## src/rtl/uart_pkg.sv

```systemverilog
// uart_pkg
// Shared definitions for the UART transmit arbiter slice.
//   arb_state_t             : arbiter FSM state encoding
//   TIMEOUT_CYCLES_DEFAULT  : default idle-lock timeout, only meaningful when
//                             the arbiter is built with UART_ARB_TIMEOUT_EN
package uart_pkg;

   typedef enum logic [1:0] {
      S_IDLE  = 2'd0,
      S_LOCK  = 2'd1,
      S_FLUSH = 2'd2
   } arb_state_t;

   localparam int TIMEOUT_CYCLES_DEFAULT = 65535;

endpackage

```

## src/rtl/rr_pick.sv

```systemverilog
// rr_pick
// Combinational round-robin picker: searches req starting at the index just
// after prev and wraps around, returning the first set bit.
// Ports:
//   req      : [N-1:0]     request vector
//   prev     : [IDX_W-1:0] index of the previous winner
//   pick     : [N-1:0]     one-hot winner, all-zero when req is empty
//   pick_idx : [IDX_W-1:0] binary index of the winner (prev when req empty)
module rr_pick #(
   parameter int N     = 2,
   parameter int IDX_W = (N > 1) ? $clog2(N) : 1
) (
   input  logic [N-1:0]     req,
   input  logic [IDX_W-1:0] prev,
   output logic [N-1:0]     pick,
   output logic [IDX_W-1:0] pick_idx
);

   // Walk offsets from farthest to nearest so the nearest requester after
   // prev is the last one written and therefore wins.
   always_comb begin
      pick     = '0;
      pick_idx = prev;
      for (int off = N; off >= 1; off--) begin
         if (req[(int'(prev) + off) % N]) begin
            pick                            = '0;
            pick[(int'(prev) + off) % N]    = 1'b1;
            pick_idx                        = IDX_W'((int'(prev) + off) % N);
         end
      end
   end

endmodule

```

## src/rtl/uart_tx_arb.sv

```systemverilog
// uart_tx_arb
// Shares one uart_tx byte interface between NUM_REQ requesters. A requester
// that wins round-robin arbitration keeps the grant for a whole message
// (until its req_last byte has been taken by the uart_tx). Bytes pass through
// a single holding register that drives tx_valid/tx_byte.
// Optional feature: define UART_ARB_TIMEOUT_EN to revoke a grant after
// TIMEOUT_CYCLES cycles in which the owner has nothing to send.
// Ports:
//   clk, rst_n             : clock, asynchronous active-low reset
//   req_valid/ready/last   : [NUM_REQ-1:0] per-requester handshake
//   req_data               : [8*NUM_REQ-1:0] requester i at [8i+7:8i]
//   tx_valid, tx_ready     : handshake towards uart_tx
//   tx_byte                : [7:0] byte towards uart_tx
//   grant                  : [NUM_REQ-1:0] one-hot owner, zero when unowned
//   busy                   : owner present or holding register full
module uart_tx_arb
   import uart_pkg::*;
#(
   parameter int NUM_REQ        = 2,
   parameter int TIMEOUT_CYCLES = TIMEOUT_CYCLES_DEFAULT
) (
   input  logic                 clk,
   input  logic                 rst_n,
   input  logic [NUM_REQ-1:0]   req_valid,
   output logic [NUM_REQ-1:0]   req_ready,
   input  logic [8*NUM_REQ-1:0] req_data,
   input  logic [NUM_REQ-1:0]   req_last,
   output logic                 tx_valid,
   input  logic                 tx_ready,
   output logic [7:0]           tx_byte,
   output logic [NUM_REQ-1:0]   grant,
   output logic                 busy
);

   localparam int IDX_W = $clog2(NUM_REQ);

   if (NUM_REQ < 2 || NUM_REQ > 4 || TIMEOUT_CYCLES < 1) begin : g_bad_params
      $error("uart_tx_arb: NUM_REQ must be 2..4 and TIMEOUT_CYCLES >= 1");
   end

   arb_state_t         state;
   logic [IDX_W-1:0]   rr_ptr;
   logic [NUM_REQ-1:0] rr_pick_oh;
   logic [IDX_W-1:0]   rr_pick_idx;
   logic               owner_valid;
   logic               owner_last;
   logic [7:0]         owner_data;

`ifdef UART_ARB_TIMEOUT_EN
   localparam int CNT_W = $clog2(TIMEOUT_CYCLES + 1);
   logic [CNT_W-1:0]   idle_cnt;
`endif

   rr_pick #(
      .N     (NUM_REQ),
      .IDX_W (IDX_W)
   ) u_rr_pick (
      .req      (req_valid),
      .prev     (rr_ptr),
      .pick     (rr_pick_oh),
      .pick_idx (rr_pick_idx)
   );

   // Select the current owner's request lines; grant is one-hot so at most
   // one iteration contributes.
   always_comb begin
      owner_valid = 1'b0;
      owner_last  = 1'b0;
      owner_data  = 8'h00;
      for (int i = 0; i < NUM_REQ; i++) begin
         if (grant[i]) begin
            owner_valid = req_valid[i];
            owner_last  = req_last[i];
            owner_data  = req_data[8*i +: 8];
         end
      end
   end

   // Only the owner may push, and only into an empty holding register.
   // Because ready looks at the current register contents, a byte can never
   // be loaded in the same cycle the register drains.
   assign req_ready = (state == S_LOCK && !tx_valid) ? grant : '0;
   assign busy      = (|grant) | tx_valid;

   // Arbiter FSM and holding register. tx_byte keeps its last value after
   // being consumed; only tx_valid marks it meaningful.
   always_ff @(posedge clk or negedge rst_n) begin
      if (!rst_n) begin
         state    <= S_IDLE;
         grant    <= '0;
         tx_valid <= 1'b0;
         tx_byte  <= 8'h00;
         rr_ptr   <= IDX_W'(NUM_REQ - 1);
`ifdef UART_ARB_TIMEOUT_EN
         idle_cnt <= '0;
`endif
      end else begin
         case (state)
            S_IDLE: begin
`ifdef UART_ARB_TIMEOUT_EN
               idle_cnt <= '0;
`endif
               if (|req_valid) begin
                  grant  <= rr_pick_oh;
                  rr_ptr <= rr_pick_idx;
                  state  <= S_LOCK;
               end
            end
            S_LOCK: begin
               if (tx_valid) begin
                  if (tx_ready) begin
                     tx_valid <= 1'b0;
                  end
               end else if (owner_valid) begin
                  tx_byte  <= owner_data;
                  tx_valid <= 1'b1;
`ifdef UART_ARB_TIMEOUT_EN
                  idle_cnt <= '0;
`endif
                  if (owner_last) begin
                     state <= S_FLUSH;
                  end
               end
`ifdef UART_ARB_TIMEOUT_EN
               else begin
                  if (idle_cnt == CNT_W'(TIMEOUT_CYCLES - 1)) begin
                     idle_cnt <= '0;
                     grant    <= '0;
                     state    <= S_IDLE;
                  end else begin
                     idle_cnt <= idle_cnt + 1'b1;
                  end
               end
`endif
            end
            S_FLUSH: begin
               if (tx_valid && tx_ready) begin
                  tx_valid <= 1'b0;
                  grant    <= '0;
                  state    <= S_IDLE;
               end
            end
            default: begin
               state    <= S_IDLE;
               grant    <= '0;
               tx_valid <= 1'b0;
            end
         endcase
      end
   end

endmodule
```

## config.mk

```make
export PLATFORM = asap7
export DESIGN_NAME = uart_tx_arb
export DESIGN_NICKNAME = d
export VERILOG_FILES = /design/src/rtl/uart_pkg.sv /design/src/rtl/rr_pick.sv /design/src/rtl/uart_tx_arb.sv
export SDC_FILE = /design/constraint.sdc
export NUM_CORES = 1
export LEC_CHECK = 0
export CORE_MARGIN = 1.5
export CORE_UTILIZATION = 40
export CORNER = BC
export DETAILED_ROUTE_END_ITERATION = 6
export DONT_BUFFER_PORTS = 1
export PLACE_DENSITY_LB_ADDON = 0.05
export RECOVER_POWER = 50
export REMOVE_ABC_BUFFERS = 1
export SLEW_MARGIN = 20
export SYNTH_ARGS = -nofsm -noshare
export SYNTH_HDL_FRONTEND = slang
export SYNTH_SLANG_ARGS = --single-unit
```

## constraint.sdc

```tcl
# times in ps, capacitances in fF
create_clock -name clk -period 151 [get_ports clk]
set_input_delay 22.65 -clock clk [delete_from_list [all_inputs] [get_ports clk]]
set_output_delay 22.65 -clock clk [all_outputs]
set_load 1 [all_outputs]
```

## asap7_excerpts/config.mk

```make
# From asap7/config.mk (excerpt)
# A value set with ?= is a default, which the design's own settings replace.
export DONT_USE_CELLS          = *x1p*_ASAP7* *xp*_ASAP7*
export DONT_USE_CELLS          += SDF* ICG*
export PLACE_DENSITY ?= 0.60
export MIN_ROUTING_LAYER       ?= M2
export MIN_CLK_ROUTING_LAYER   ?= M4
export MAX_ROUTING_LAYER       ?= M7
```

## asap7_excerpts/tech.lef

```lef
# From asap7/lef/asap7_tech_1x_201209.lef (excerpt)
LAYER M2
  TYPE ROUTING ;
  DIRECTION HORIZONTAL ;
  WIDTH 0.018 ;
  PITCH 0.045 0.036 ;
END M2
LAYER M3
  TYPE ROUTING ;
  DIRECTION VERTICAL ;
  PITCH 0.036 ;
  WIDTH 0.018 ;
END M3
LAYER M4
  TYPE ROUTING ;
  DIRECTION HORIZONTAL ;
  PITCH 0.048 ;
  WIDTH 0.024 ;
END M4
LAYER M5
  TYPE ROUTING ;
  DIRECTION VERTICAL ;
  PITCH 0.048 ;
  WIDTH 0.024 ;
END M5
LAYER M6
  TYPE ROUTING ;
  DIRECTION HORIZONTAL ;
  PITCH 0.064 ;
  WIDTH 0.032 ;
END M6
LAYER M7
  TYPE ROUTING ;
  DIRECTION VERTICAL ;
  PITCH 0.064 ;
  WIDTH 0.032 ;
  TYPE ROUTING ;
  DIRECTION VERTICAL ;
END M7
# From asap7/lef/asap7sc7p5t_28_R_1x_220121a.lef (excerpt)
SITE asap7sc7p5t
  CLASS CORE ;
  SIZE 0.054 BY 0.270 ;
END asap7sc7p5t
```

## asap7_excerpts/setRC.tcl

```tcl
# From asap7/setRC.tcl (excerpt)
# kohm/um and fF/um, for estimates until the routed wires are extracted.
set_layer_rc -layer M2 -resistance 4.62311E-02 -capacitance 1.84542E-01
set_layer_rc -layer M3 -resistance 3.63251E-02 -capacitance 1.53955E-01
set_layer_rc -layer M4 -resistance 2.03083E-02 -capacitance 1.89434E-01
set_layer_rc -layer M5 -resistance 1.93005E-02 -capacitance 1.71593E-01
set_layer_rc -layer M6 -resistance 1.18619E-02 -capacitance 1.76146E-01
set_layer_rc -layer M7 -resistance 1.25311E-02 -capacitance 1.47030E-01
set_wire_rc -signal -resistance 3.23151E-02 -capacitance 1.73323E-01
set_wire_rc -clock -resistance 5.13971E-02 -capacitance 1.44549E-01
```

## asap7_excerpts/cells.lib

```liberty
/* Parts of the Liberty data used for synthesis and timing (excerpt, values as in the source). It
   holds, for a selection of cell families, the type with the most total area after synthesis (run
   1). Some cells of the worst setup path after layout (run 1) are included. Some of that path's
   arcs have their delay table, with only the index points near the path's slews and loads. Where
   several tables fit an arc's edges, the slowest sets its delay; tables that set no delay on this
   path are left out. All files have the units and conditions of the first. Other cells, attributes
   and tables are omitted. */
/* asap7/lib/NLDM/asap7sc7p5t_AO_RVT_FF_nldm_211120.lib.gz */
library (asap7sc7p5t_AO_RVT_FF_nldm_211120) {
  delay_model : table_lookup;
  capacitive_load_unit (1,ff);
  leakage_power_unit : "1pW";
  time_unit : "1ps";
  voltage_unit : "1V";
  nom_temperature : 0;
  nom_voltage : 0.77;
  operating_conditions (PVT_0P77V_0C) {
    process : 1;
    temperature : 0;
    voltage : 0.77;
  }
  cell (AO21x1_ASAP7_75t_R) {
    area : 0.08748;
    leakage_power () {
      value : 82.0151;
    }
    pin (Y) {
      direction : output;
      function : "(A1 * A2) + (B)";
    }
    pin (A1) {
      direction : input;
      capacitance : 0.620008;
    }
    pin (A2) {
      direction : input;
      capacitance : 0.634173;
    }
    pin (B) {
      direction : input;
      capacitance : 0.634463;
    }
  }
}
/* asap7/lib/NLDM/asap7sc7p5t_INVBUF_RVT_FF_nldm_220122.lib.gz */
library (asap7sc7p5t_INVBUF_RVT_FF_nldm_211120) {
  lu_table_template (delay_template_7x7_x1) {
    variable_1 : input_net_transition;
    variable_2 : total_output_net_capacitance;
  }
  cell (BUFx3_ASAP7_75t_R) {
    area : 0.08748;
    pin (Y) {
      direction : output;
      function : "A";
      timing () {
        related_pin : "A";
        timing_sense : positive_unate;
        timing_type : combinational;
        cell_rise (delay_template_7x7_x1) {
          index_1 ("10, 20, 40");
          index_2 ("1.44, 2.88");
          values ( \
            "13.1278, 14.7776", \
            "15.8255, 17.495", \
            "19.397, 21.1285" \
          );
        }
      }
    }
    pin (A) {
      direction : input;
      capacitance : 0.693513;
    }
  }
  cell (INVx1_ASAP7_75t_R) {
    area : 0.04374;
    leakage_power () {
      value : 32.6162;
    }
    pin (Y) {
      direction : output;
      function : "!A";
    }
    pin (A) {
      direction : input;
      capacitance : 0.683716;
    }
  }
  cell (INVx4_ASAP7_75t_R) {
    area : 0.08748;
    pin (Y) {
      direction : output;
      function : "!A";
      timing () {
        related_pin : "A";
        timing_sense : negative_unate;
        timing_type : combinational;
        cell_fall (delay_template_7x7_x1) {
          index_1 ("5, 10");
          index_2 ("2.88, 5.76");
          values ( \
            "4.56909, 6.31053", \
            "5.67323, 7.83062" \
          );
        }
      }
    }
    pin (A) {
      direction : input;
      capacitance : 2.5933;
    }
  }
}
/* asap7/lib/NLDM/asap7sc7p5t_OA_RVT_FF_nldm_211120.lib.gz */
library (asap7sc7p5t_OA_RVT_FF_nldm_211120) {
  lu_table_template (delay_template_7x7_x1) {
    variable_1 : input_net_transition;
    variable_2 : total_output_net_capacitance;
  }
  cell (OA21x2_ASAP7_75t_R) {
    area : 0.10206;
    leakage_power () {
      value : 118.393;
    }
    pin (Y) {
      direction : output;
      function : "(A1 * B) + (A2 * B)";
      timing () {
        related_pin : "B";
        timing_sense : positive_unate;
        timing_type : combinational;
        when : "(A1 * A2)";
        cell_fall (delay_template_7x7_x1) {
          index_1 ("5, 10");
          index_2 ("1.44, 2.88");
          values ( \
            "12.4677, 14.5516", \
            "14.1352, 16.1933" \
          );
        }
      }
    }
    pin (A1) {
      direction : input;
      capacitance : 0.618357;
    }
    pin (A2) {
      direction : input;
      capacitance : 0.64849;
    }
    pin (B) {
      direction : input;
      capacitance : 0.636321;
    }
  }
}
/* asap7/lib/NLDM/asap7sc7p5t_SIMPLE_RVT_FF_nldm_211120.lib.gz */
library (asap7sc7p5t_SIMPLE_RVT_FF_nldm_250407) {
  lu_table_template (delay_template_7x7) {
    variable_1 : input_net_transition;
    variable_2 : total_output_net_capacitance;
  }
  cell (OR2x2_ASAP7_75t_R) {
    area : 0.08748;
    cell_leakage_power : 106.799;
    leakage_power () {
      value : 106.799;
    }
    pin (Y) {
      direction : output;
      function : "(A) + (B)";
    }
    pin (A) {
      direction : input;
      capacitance : 0.574119;
    }
    pin (B) {
      direction : input;
      capacitance : 0.572042;
    }
  }
  cell (OR3x2_ASAP7_75t_R) {
    area : 0.10206;
    pin (Y) {
      direction : output;
      function : "(A) + (B) + (C)";
      timing () {
        related_pin : "A";
        timing_sense : positive_unate;
        timing_type : combinational;
        cell_fall (delay_template_7x7) {
          index_1 ("5, 10, 20");
          index_2 ("2.88, 5.76");
          values ( \
            "25.6574, 30.3851", \
            "26.8677, 31.597", \
            "29.7121, 34.4338" \
          );
        }
      }
    }
    pin (A) {
      direction : input;
      capacitance : 0.654571;
    }
    pin (B) {
      direction : input;
      capacitance : 0.613134;
    }
    pin (C) {
      direction : input;
      capacitance : 0.643408;
    }
  }
}
/* asap7/lib/NLDM/asap7sc7p5t_SEQ_RVT_FF_nldm_220123.lib */
library (asap7sc7p5t_SEQ_RVT_FF_nldm_220123) {
  lu_table_template (delay_template_7x7) {
    variable_1 : input_net_transition;
    variable_2 : total_output_net_capacitance;
  }
  cell (DFFASRHQNx1_ASAP7_75t_R) {
    area : 0.37908;
    leakage_power () {
      value : 190.671;
    }
    pin (QN) {
      direction : output;
      function : "IQN";
      timing () {
        related_pin : "CLK";
        timing_sense : non_unate;
        timing_type : rising_edge;
        cell_rise (delay_template_7x7) {
          index_1 ("10, 20, 40");
          index_2 ("1.44, 2.88, 5.76");
          values ( \
            "42.001, 47.8334, 57.5094", \
            "44.7092, 50.5411, 60.2201", \
            "48.6359, 54.4694, 64.1477" \
          );
        }
      }
    }
    pin (CLK) {
      direction : input;
      capacitance : 0.503152;
    }
    pin (D) {
      direction : input;
      capacitance : 0.623429;
    }
    pin (RESETN) {
      direction : input;
      capacitance : 0.802909;
    }
    pin (SETN) {
      direction : input;
      capacitance : 1.16446;
    }
    ff (IQN,IQNN) {
      clear : "!SETN";
      clocked_on : "CLK";
      next_state : "!D";
      preset : "!RESETN";
    }
  }
}
```

; Yosys cells after proc, flatten, opt, wreduce, memory -nomap -nowiden
; Index checks and enable logic that the tools add are counted.
[classes]
n_addsub = 2
n_mul = 0
div_mod_pow = 0
magnitude_cmp = 4
eq_ne = 7
n_shift = 0
muxes = 34
bitwise = 6
n_reduce_logical = 14
[op_table]
columns = op, count
row1 = 1-bit two-way mux, 18
row2 = 2-bit two-way mux, 9
row3 = 8-bit two-way mux, 2
row4 = 2-bit case mux with 3 select lines, 2
row5 = "2-bit != test, second input constant", 5
row6 = 3-bit AND reduction, 3
row7 = "2-bit by 3-bit less-than comparator with 1-bit output, second input constant", 2
row8 = 5-bit AND reduction, 1
row9 = "2-bit by 1-bit >= comparator with 1-bit output, second input constant", 2
row10 = 1-bit logical AND, 4
row11 = 2-bit OR reduction, 2
row12 = 1-bit NOT, 3
row13 = 1-bit case mux with 3 select lines, 1
row14 = "1-bit adder, second input constant", 2
row15 = "1-bit bitwise AND, first input constant", 2
row16 = 1-bit demux with 1-bit select, 2
row17 = "2-bit by 1-bit equality test with 1-bit output, second input constant", 1
row18 = "2-bit equality test, second input constant", 1
row19 = 2-bit logical NOT, 1
row20 = 2-bit AND reduction, 1
row21 = 2-bit nonzero test, 1
row22 = 1-bit logical NOT, 1
row23 = 1-bit OR, 1
[word_totals]
ff_bits = 14
latchBits = 0
ram_bits = 0
rom_bits = 0
in_bits = 23
out_inout_bits = 14
wordCells = 72
mem_count = 0

; Logic depth before layout (Yosys ltp)
; Gate-level depths: netlist (run 1).
[depth]
ltp_word = 10
mapped_depth = 5
mapped_depth_nobuf = 4

; Cells and area by module
; Synthesis (run 1) repeated with hierarchy kept, for this count alone.
[unflattened]
cells_unflattened = 89
area_unflattened_um2 = 12.306
[by_module_without_submodules]
columns = module, instances, cells_per_inst, area_per_inst_um2
row1 = uart_tx_arb, 1, 83, 11.766
row2 = rr_pick, 1, 6, 0.539

; Least setup slack after synthesis (run 1)
; Ideal clock, no wire load.
[synth_timing]
path_type = reg2reg
from = register state[1]
to = register tx_byte[0]
setup_ps = 14.7
arrival_time_ps = 140.5
t_required_ps = 136.3
setup_slack_ps = -4.2
path_stages_with_launch = 5
period_less_slack_ps = 155.2
cell_sequence = DFFASRHQNx1 INVx1 OR3x2 AOI21x1 OA21x2
[synth_via]
elab_chain_len = 2
[synth_rtl]
columns = item, line_no
row1 = "start, declared", uart_tx_arb.sv:41  ; arb_state_t state;
row2 = "start signal, assigned", uart_tx_arb.sv:89  ; state <= S_IDLE;
row3 = "start signal, assigned", uart_tx_arb.sv:106  ; state <= S_LOCK;
row4 = "start signal, assigned", uart_tx_arb.sv:121  ; state <= S_FLUSH;
row5 = 2-bit by 1-bit equality test with 1-bit output, uart_tx_arb.sv:98  ; case (state)
row6 = 3-bit AND reduction (no line), n/a
row7 = "end signal, assigned", uart_tx_arb.sv:115  ; tx_byte <= owner_data;
row8 = "end, declared", uart_tx_arb.sv:30  ; output logic [7:0] tx_byte,
; Every way passes these cells.
; A chain may end at the register's enable or synchronous reset.

; Worst setup path after layout (run 1)
[layout_timing]
from = register tx_valid
to = register tx_byte[1]
[layout_via]
elab_chain_len = 2
[layout_rtl]
columns = item, line_no
row1 = "start, declared", uart_tx_arb.sv:28  ; output logic tx_valid,
row2 = "start signal, assigned", uart_tx_arb.sv:91  ; tx_valid <= 1'b0;
row3 = "start signal, assigned", uart_tx_arb.sv:112  ; tx_valid <= 1'b0;
row4 = "start signal, assigned", uart_tx_arb.sv:116  ; tx_valid <= 1'b1;
row5 = 1-bit NOT (no line), n/a
row6 = 3-bit AND reduction (no line), n/a
; Every way passes these cells.

; The excerpt's cells in the synthesized netlist (run 1)
[synth_cells_by_type]
columns = cell, count, area_um2
row1 = DFFASRHQNx1, 14, 5.307
row2 = OA21x2, 13, 1.327
row3 = AO21x1, 12, 1.050
row4 = INVx1, 16, 0.700
row5 = OR2x2, 8, 0.700
row6 = OR3x2, 2, 0.204
row7 = BUFx3, 1, 0.087
row8 = INVx4, 1, 0.087
row9 = types not in the excerpt (13), 28, 3.135
row10 = total, 95, 12.597

; Slew, load and delay along the final worst setup path (run 1)
; With extracted wires. A load is pins plus wire; the timer also models wire resistance, so a delay can differ from the table's value at that load.
[layout_launch]
path_type = reg2reg
launch_clock_arrival_ps = 30.3
[layout_path_arcs]
columns = cell, arc, edges, wire_delay_in_ps, input_transition_ps, fanout, output_load_fF, cell_delay_ps, t_out_ps
row1 = DFFASRHQNx1, CLK->QN, rise->rise, 0.0, 17.9, 2, 1.99, 46.2, 76.5
row2 = BUFx3, A->Y, rise->rise, 0.3, 22.2, 1, 2.80, 17.7, 94.5
row3 = INVx4, A->Y, rise->fall, 0.3, 9.5, 2, 1.53, 4.5, 99.3
row4 = OR3x2, A->Y, fall->fall, 0.2, 4.7, 3, 4.24, 27.7, 127.1
row5 = BUFx6f, A->Y, fall->fall, 0.3, 18.1, 8, 5.19, 17.0, 144.4
row6 = AO221x2, C->Y, fall->fall, 0.6, 8.6, 1, 0.88, 25.3, 170.3
row7 = OA21x2, B->Y, fall->fall, 0.1, 9.0, 1, 0.68, 12.7, 183.1
[layout_capture]
arrival_time_ps = 183.1
t_required_ps = 178.5
setup_slack_ps = -4.7

==> results.md, run 1 <==
- RSZ-0062 raised after global routing: true
- Core Region: 30.0 sq um
- Status: finished with violations
- Sequential area share after synthesis: 42.1%
- DRC Markers: 0
- Port bufs: 0
- Fin crit share: 103%
- CTS tree: built
- Overflow left after global routing: 0
- TNS Setup: -31.7 ps
- Max-cap violations: 0
- NumNets Final: around 160
- Drt first-iter violations: 54
- H-tree depth: 1
- DR vias/cell: 6.19
- Post-Synthesis Cells: 95
- Tmin final: 156 ps
- Worst-margin pin slew: 52.9 ps
- Die Ht: ~8.6 um
- Clk root buf: BUFx2
- CP Cell Sequence: BUFx3 > INVx4 > OR3x2 > BUFx6f > AO221x2 > OA21x2
- Largest net degree at the start of global routing: 15
- Wire length per cell: 1.85 um
- Worst min path class: in2reg
- Number of routed nets with antenna violations: 0
- Lkg Pwr: 11.4 nW
- CP endpoint kind: flop
- Worst-path clk slew: 18 ps
- Failing checks: negative setup slack
- Final core utilization: a little under three fifths
- Final setup fails: 11
- CP Class: reg2reg
- Synthesized area: 12.6 sq um
- Synth warn: 1
- Share of layout cells above drive strength 1: roughly half
- Maximum VDD drop: 6.01 mV
- Critical path data arrival time: 183 ps
- Area post-placement: 15.1 sq um
- Most frequent cells in the layout: INVx1, DFFASRHQNx1, TIEHIx1
- CTS Buffer Depth: 2
- Avg Synthesized Cell Area: ~0.13 sq um
- Router iterations before antenna repair: 4
- Ant. Diodes: 0
- Core Rows: 20
- CP startpoint kind: flop
- Final instance area: about 17 sq um
- Critical Path RT: 178 ps
- Max Slew Vio Count: 0
- Area of the die: 74.1 sq um
- Seq cells post-synth: 14
- Slowest CP cell: DFFASRHQNx1
- Post-detail-place hpwl: 247 um
- Netlist cell types: 21
- First-pass GRT wire length: ~490 um
- Maximum fanout along the worst path: 8
- Delay-heaviest family, CP: flip-flops
- Die W: 8.61 um
- Total clock buffers created by CTS: 3
- RD Place Congestion: 0.488
- WP buf/inv: 3
- Vias: around 1100
- Vias in the first global route: around 1100
- Initial Utilization: between 40% and 50%
- Final Hold Viols: 0
- Total wire length: 316 um
- # IOs: 37
- Final setup margin: -4.68 ps
- Worst path max stage delay: 46 ps
- Tot GR Track Use: 5.15%
- Pwr dens: ~11000 nW/um^2
- Filler Cells Inserted: 179
- Synthesis-to-layout area growth: 33.0%
- Skew final: 1.59 ps
- Clock Latency Late Sink: approximately 30 ps
- Clk sink count: 14
- Rel. slew slack: 83.5%
- Max Fclk: 6420 MHz
-- stage by stage --
step	total power, W	std cells	hold slack, ps	setup WS [ps]
6_report	0.000186	171	2.72	-4.68
4_1_cts	0.000186	170	0.192	-3.81
2_1_floorplan	0.000111	105	-3.14	-44.9
5_1_grt	0.000192	171	1.70	-7.84
3_5_place_dp	0.000113	155	1.42	1.93
3_3_place_gp	0.000113	155	2.98	5.45
-- area by class of cell --
class | instances | area, sq um | area share, %
Tie cell | 14 | 0.612 | 3.66
Timing Repair Buffer | 22 | 2.06 | 12.3
Tap cell | 40 | 1.17 | 6.96
Sequential cell | 14 | 5.31 | 31.7
Inverter | 17 | 0.816 | 4.87
Multi-Input combinational cell | 61 | 6.58 | 39.3
Clock buffer | 3 | 0.219 | 1.31
-- path summary, 6_finish.rpt --
check	start	cells past startpoint	end	slack, ps
worst max-delay path	tx_valid	6	tx_byte[1]	-5
worst min-delay path	req_valid[1]	2	rr_ptr	3
worst max register to register	tx_valid	6	tx_byte[1]	-5
worst min register to register	tx_byte[0]	2	tx_byte[0]	52
max in group asynchronous	rst_n	2	rr_ptr	117
min in group asynchronous	rst_n	2	tx_byte[3]	6
-- state kept, by name (all words and copies together) (netlist names) --
register / count
rr_ptr: 1
grant: 2
tx_valid: 1
state: 2
tx_byte: 8
-- report_power, final --
group / switching (W) / internal [W]
sequential: 0.00000120 / 0.0000948
clock: 0.0000432 / 0.0000270
combinational: 0.0000125 / 0.00000763
-- Yosys cell counts --
| cell type | count | area [sq um] |
|---|---|---|
| AND2x2 | 3 | 0.262 |
| AND3x1 | 3 | 0.262 |
| AND4x1 | 1 | 0.102 |
| AO21x1 | 12 | 1.05 |
| AO221x1 | 2 | 0.292 |
| AO221x2 | 6 | 0.962 |
| AO32x1 | 1 | 0.117 |
| AOI21x1 | 1 | 0.117 |
| BUFx2 | 2 | 0.146 |
| BUFx3 | 1 | 0.0875 |
| DFFASRHQNx1 | 14 | 5.31 |
| INVx1 | 16 | 0.700 |
| INVx4 | 1 | 0.0875 |
| MAJx2 | 1 | 0.131 |
| NAND2x1 | 4 | 0.350 |
| OA211x2 | 1 | 0.117 |
| OA21x2 | 13 | 1.33 |
| OAI21x1 | 2 | 0.233 |
| OR2x2 | 8 | 0.700 |
| OR3x2 | 2 | 0.204 |
| TIEHIx1 | 1 | 0.0437 |
-- layer usage --
metal / up-vias / routed length (um) / global-route usage (%)
M7: - / 0 / 0
M6: 0 / 0 / 0
M5: 0 / 30 / 2.97
M4: 31 / 27 / 2.22
M3: 71 / 155 / 11.1
M2: 568 / 102 / 8.84
M1: 389 / - / -
-- repair_timing --
action,in CTS,in global routing
pin swaps,4,1
endpoints found under the hold margin,17,1
hold buffers,5,1
setup buffers,5,0
setup endpoints to repair,8,11
gates resized for setup,7,1
gates cloned,2,0
-- cells by family (layout without fill, tap and decap cells) --
logic type / Yosys count / in the layout / synth area share, %
compound gates: 38 / 39 / 33.4
simple gates: 21 / 21 / 14.9
buf+inv: 20 / 42 / 8.10
flops: 14 / 14 / 42.1
fa+ha+maj: 1 / 1 / 1.04
other cells: 1 / 14 / 0.347
Power figures use the tool's default switching activity.
==> run 2, diff against run 1 <==
--- a/config.mk
+++ b/config.mk
@@ -16,4 +16,6 @@
 export SLEW_MARGIN = 20
 export SYNTH_ARGS = -nofsm -noshare
 export SYNTH_HDL_FRONTEND = slang
+export SYNTH_HIERARCHICAL = 1
+export SYNTH_MINIMUM_KEEP_SIZE = 0
 export SYNTH_SLANG_ARGS = --single-unit
==> run 2 against run 1 <==
Against the previous run: the flow still finishes with violations (negative setup slack); register-to-register slack worse by 6 ps; worst hold slack got worse by 1.0 ps; sequential share of layout area is 2.4 points higher; synthesized cell count fell by 6.3%; flip-flop and latch count is the same; critical path depth unchanged; power up 6.7%; fmax down 3.8%; area after synthesis is 2.3% lower; worst setup slack worse by 6.1 ps.
==> results.md, run 2 <==
- Top post-synthesis cells by area: DFFASRHQNx1, AO22x1, OA21x2
- Top-count cell post-synth: INVx1
- Tot GR Track Use: between 4 and 5%
- Overflow left after global routing: 0
- RSZ-0062 raised after global routing: true
- Status: finished with violations
- Die Ht: 8.55 um
- Port bufs: 0
- Worst-path clk slew: 17 ps
- Clock Latency Late Sink: 30 ps
- CP Class: reg2reg
- Post-Synthesis Cells: between 80 and 90
- Largest net degree at the start of global routing: 15
- Lkg Pwr: about 9.3 nW
- Pwr dens: 12800 nW/um^2
- Wire length per cell: 1.64 um
- Skew final: about 1.8 ps
- Critical Path RT: 168 ps
- Final setup margin: -10.8 ps
- Fin crit share: 107%
- Die W: about 8.5 um
- Initial Utilization: 41.4%
- Ys flop type: DFFASRHQNx1
- Vias in the first global route: about 890
- DRT M2 WL: 82 um
- Post-detail-place hpwl: 214 um
- Most frequent cells in the layout: INVx1, DFFASRHQNx1, TIEHIx1
- Router iterations before antenna repair: 2
- Post-synth top area share: a little over two fifths
- Hold Startpoint: tx_ready
- CTS Buffer Depth: 2
- Synthesized area: 12.3 sq um
- Maximum VDD drop: 5.71 mV
- CP endpoint kind: flop
- Sequential area share after synthesis: 43.1%
- DR vias/cell: between 5 and 6
- DRC Markers: 0
- TNS Setup: -104 ps
- # IOs: 37
- RD Place Congestion: 0.509
- Failing checks: negative setup slack
- Worst-margin pin slew: 47.1 ps
- Clk root buf: BUFx2
- H-tree depth: 1
- Seq cells post-synth: 14
- Top Registers: tx_byte: 8 flops, grant: 2 flops, state: 2 flops
- Core Rows: 20
- Share of layout cells above drive strength 1: 38.3%
- Post-synth top cells: INVx1, DFFASRHQNx1, OA21x2
- Drt first-iter violations: 5
- Critical path data arrival time: 179 ps
- Area leader, netlist: DFFASRHQNx1
- Number of routed nets with antenna violations: 0
- Maximum fanout along the worst path: 8
- Max reg flops: 8
- M3 Wirelength: 121 um
- Core Region: 29.7 sq um
- Avg Synthesized Cell Area: 0.138 sq um
- Critical path startpoint: tx_valid
- Final setup fails: 12
- M4 routed WL: slightly above 30 um
- Worst r2r src: tx_valid
- Ys async rst share: 100%
- Vias: about 890
- NumNets Final: 145
- Total clock buffers created by CTS: 3
- Netlist cell types: 27
- Area of the die: roughly 73 sq um
- Clk sink count: 14
- Rel. slew slack: 85.3%
- Final instance area: 15.6 sq um
- Synthesis-to-layout area growth: 26.5%
- Total wire length: between 200 and 300 um
- CP startpoint kind: flop
- Register-to-Register Path Depth: 6
- Post-Place Cells: 152
- Area post-placement: between 10 and 15 sq um
- Max Fclk: 6180 MHz
- Tmin final: between 150 and 200 ps
- CTS tree: built
- Top reg by flops: tx_byte
- Synth warn: 33
- First-pass GRT wire length: ~400 um
- Max Slew Vio Count: 0
- Hold Path Cell Cnt: 2
- Ant. Diodes: 0
- Max-cap violations: 0
- Worst min path class: in2reg
- Non-Filler Instances: 160
- Final Hold Viols: 0
[run 2: cell types whose count changed after synthesis, sizes merged]
cell,previous run,this run
AO22,0,9
AO221,8,0
AO21,12,5
OR2,8,1
NAND2,4,9
NOR2,0,4
OA21,13,11
AND3,3,2
AND4,1,0
AOI21,1,2
AOI211,0,1
INV,17,18
OAI21,2,1
[run 2: final timing paths]
kind / slack (ps) / endpoint
worst min-delay path: 2 / tx_valid
min in group asynchronous: 7 / tx_byte[4]
worst max-delay path: -11 / tx_byte[2]
worst max register to register: -11 / tx_byte[2]
max in group asynchronous: 118 / rr_ptr
worst min register to register: 46 / tx_byte[6]
[run 2: routing by layer]
| layer | GRT usage [%] | vias up | part of all wire [%] |
|---|---|---|---|
| M5 | 2.90 | 0 | 11 |
| M2 | 8.39 | 462 | 31 |
| M1 | - | 342 | - |
| M6 | 0 | 0 | 0 |
| M3 | 9.03 | 56 | 46 |
| M7 | 0 | - | 0 |
| M4 | 2.21 | 25 | 12 |
[run 2: final cells by class]
type,instances,area (sq um)
timing repair buffer,18,1.72
inverter,18,0.875
fill,193,14.2
tap,40,1.17
sequential,14,5.31
tie,14,0.612
clock buffer,3,0.219
multi-input combinational,53,5.67
[run 2: power breakdown]
part | internal, W | leakage, nW | switching (W) | total, W
Combinational | 0.0000100 | 7.60 | 0.0000119 | 0.0000219
Sequential | 0.000105 | 1.61 | 0.00000356 | 0.000109
Clock | 0.0000270 | 0.130 | 0.0000413 | 0.0000683
[run 2: through the flow]
step                      total power (W)  worst slack [ps]  hold WS [ps]  utilization [%]
after floorplan                  0.000128             -55.8         -3.14                -
after global placement           0.000129             -6.27          1.16             49.6
after detailed placement         0.000129             -7.72          3.46             49.6
after CTS                        0.000201             -10.9         0.827             51.9
after global routing             0.000206             -14.2         0.132             52.4
final                            0.000199             -10.8          1.69             52.4
[run 2: cell families (layout without fill, tap and decap cells)]
logic type	Yosys count	count (layout)	synth area share, %
other cells	1	14	0.355
fa+ha+maj	1	1	1.07
flops	14	14	43.1
buf+inv	21	39	10.9
compound gates	31	31	28.6
simple gates	21	21	16.0
[run 2: what timing repair did]
action,in CTS,in global routing
cloned,1,0
setup endpoints to repair,12,13
pin swaps,2,0
setup buffers,1,1
resized for setup,3,1
hold endpoints to repair,14,0
hold buffers,2,0
[run 2: critical path, stage by stage (launching register included)]
cell,delay [ps]
DFFASRHQNx1,51
INVx4,6
OR3x2,25
AO21x1,20
BUFx6f,18
NAND2x1,9
OA21x2,16
==> run 3, diff against run 2 <==
--- a/config.mk
+++ b/config.mk
@@ -12,7 +12,6 @@
 export DONT_BUFFER_PORTS = 1
 export PLACE_DENSITY_LB_ADDON = 0.05
 export RECOVER_POWER = 50
-export REMOVE_ABC_BUFFERS = 1
 export SLEW_MARGIN = 20
 export SYNTH_ARGS = -nofsm -noshare
 export SYNTH_HDL_FRONTEND = slang
==> run 3 against run 2 <==
Against the previous run: the flow still finishes with violations (negative setup slack); clock skew is 0.32 ps lower; worst hold slack worse by 0.75 ps; die area unchanged; design area up 4.7%; core utilization rose by 2.5 points; via count is 0.23% higher; final cell count is 4.4% higher; flip-flop and latch count is the same; highest routed layer unchanged.
==> results.md, run 3 (synthesis results as in run 2) <==
- Commonest non-fill, non-tap cell in the layout: BUFx3
- Most frequent cells in the layout: BUFx3, DFFASRHQNx1, TIEHIx1
- # IOs: 37
- DRC Markers: 0
- Ant. Diodes: 0
- Lkg Pwr: about 10 nW
- Router iterations before antenna repair: 3
- Worst r2r src: tx_valid
- CTS Buffer Depth: 2
- Pwr dens: 14300 nW/um^2
- Max Slew Vio Count: 0
- Final Hold Viols: 0
- Final setup fails: 12
- Critical path data arrival time: 182 ps
- Fin crit share: 108%
- Top Registers: tx_byte: 8 flops, grant: 2 flops, state: 2 flops
- Total wire length: ~270 um
- Max Fclk: 6150 MHz
- Maximum VDD drop: around 5.6 mV
- Synthesis-to-layout area growth: 32.5%
- Clk root buf: BUFx2
- Max reg flops: 8
- Critical Path RT: 171 ps
- Filler Cells Inserted: 169
- Core Rows: 20
- Initial Utilization: ~41%
- Overflow left after global routing: 0
- Clk sink count: 14
- CP startpoint kind: flop
- Vias in the first global route: about 910
- TNS Setup: -114 ps
- Failing checks: negative setup slack
- Rel. slew slack: 84.8%
- Die W: 8.55 um
- NumNets Final: 151
- Skew final: about 1.5 ps
- CP Class: reg2reg
- CTS tree: built
- Core Region: 29.7 sq um
- Critical path startpoint: tx_valid
- Worst-margin pin slew: 48.7 ps
- DR vias/cell: 5.31
- Largest net degree at the start of global routing: 16
- RSZ-0062 raised after global routing: true
- H-tree depth: 1
- Drt first-iter violations: 3
- Maximum fanout along the worst path: 8
- Worst min path class: in2reg
- Area of the die: 73.0 sq um
- CP endpoint kind: flop
- Port bufs: 0
- Status: finished with violations
- Top reg by flops: tx_byte
- Share of layout cells above drive strength 1: 41.7%
- Worst-path clk slew: ~19 ps
- First-pass GRT wire length: 408 um
- Die Ht: 8.55 um
- Total clock buffers created by CTS: 3
- Tmin final: 163 ps
- Max-cap violations: 0
- Vias: slightly below 900
- Final core utilization: 54.8%
- Number of routed nets with antenna violations: 0
- Wire length per cell: around 1.6 um
- Post-detail-place hpwl: ~210 um
- Final setup margin: -11.7 ps
- RD Place Congestion: between 0.4 and 0.5
- Clock Latency Late Sink: roughly 31 ps
- Tot GR Track Use: roughly 4.6%
- Hold Startpoint: tx_ready
==> run 3: cell types whose count changed in the layout (fill, tap and decap cells not counted) <==
| cell | previous run | this run |
|---|---|---|
| BUFx8 | 0 | 1 |
| NAND2x2 | 2 | 1 |
| INVx1 | 14 | 13 |
| INVx3 | 0 | 1 |
| BUFx6f | 3 | 4 |
| BUFx3 | 13 | 18 |
| NAND2x1 | 7 | 8 |
==> run 3: routing by layer <==
layer / wire length, um / vias up / share of wire, % / track usage [%]
M1: - / 355 / - / -
M2: 94 / 454 / 35 / 9.31
M3: 112 / 54 / 41 / 7.92
M4: 36 / 24 / 13 / 2.91
M5: 28 / 0 / 10 / 3.02
M6: 0 / 0 / 0 / 0
M7: 0 / - / 0 / 0
==> run 3: where the power goes <==
part	switching (W)	internal, W
clock	0.0000477	0.0000565
sequential	0.00000329	0.000105
combinational	0.0000120	0.00000930
==> run 3: cell type report <==
| cell class | count | area [sq um] | share of cell area [%] |
|---|---|---|---|
| Tap cell | 40 | 1.17 | 7.16 |
| Clock buffer | 4 | 0.394 | 2.42 |
| Inverter | 18 | 0.904 | 5.55 |
| Timing Repair Buffer | 24 | 2.30 | 14.1 |
| Sequential cell | 14 | 5.31 | 32.6 |
| Multi-Input combinational cell | 53 | 5.61 | 34.4 |
| Tie cell | 14 | 0.612 | 3.76 |
==> run 3: metrics by stage <==
step                      hold slack [ps]  instance area (sq um)  worst slack (ps)  total power [W]  std cells
after floorplan                     -3.14                   12.9             -24.5         0.000127        102
final                               0.940                   16.3             -11.7         0.000234        167
after detailed placement             2.05                   15.0             -9.02         0.000129        155
after global placement               1.96                   15.0             -7.23         0.000129        155
after global routing                0.561                   16.3             -15.0         0.000239        167
after CTS                           0.300                   15.7             -12.4         0.000235        162
==> run 3: timing repair <==
action,in CTS,in global routing
setup buffers,1,5
cloned,0,1
hold buffers,2,0
pin swaps,1,3
setup endpoints to repair,13,14
resized for setup,1,4
hold endpoints to repair,14,0
==> run 3: critical path, stage by stage, from the launching register on <==
cell	delay, ps
DFFASRHQNx1	52
INVx4	6
OR3x2	25
AO21x1	21
BUFx6f	18
NAND2x1	10
OA21x2	16
==> run 3: path summary, 6_finish.rpt <==
check                              to  slack, ps  cells past startpoint
max                        tx_byte[3]        -12                      6
max in group asynchronous      rr_ptr        119                      2
min                          tx_valid        0.9                      2
min reg2reg                tx_byte[0]         46                      2
max reg2reg                tx_byte[3]        -12                      6
min in group asynchronous    state[1]          4                      2
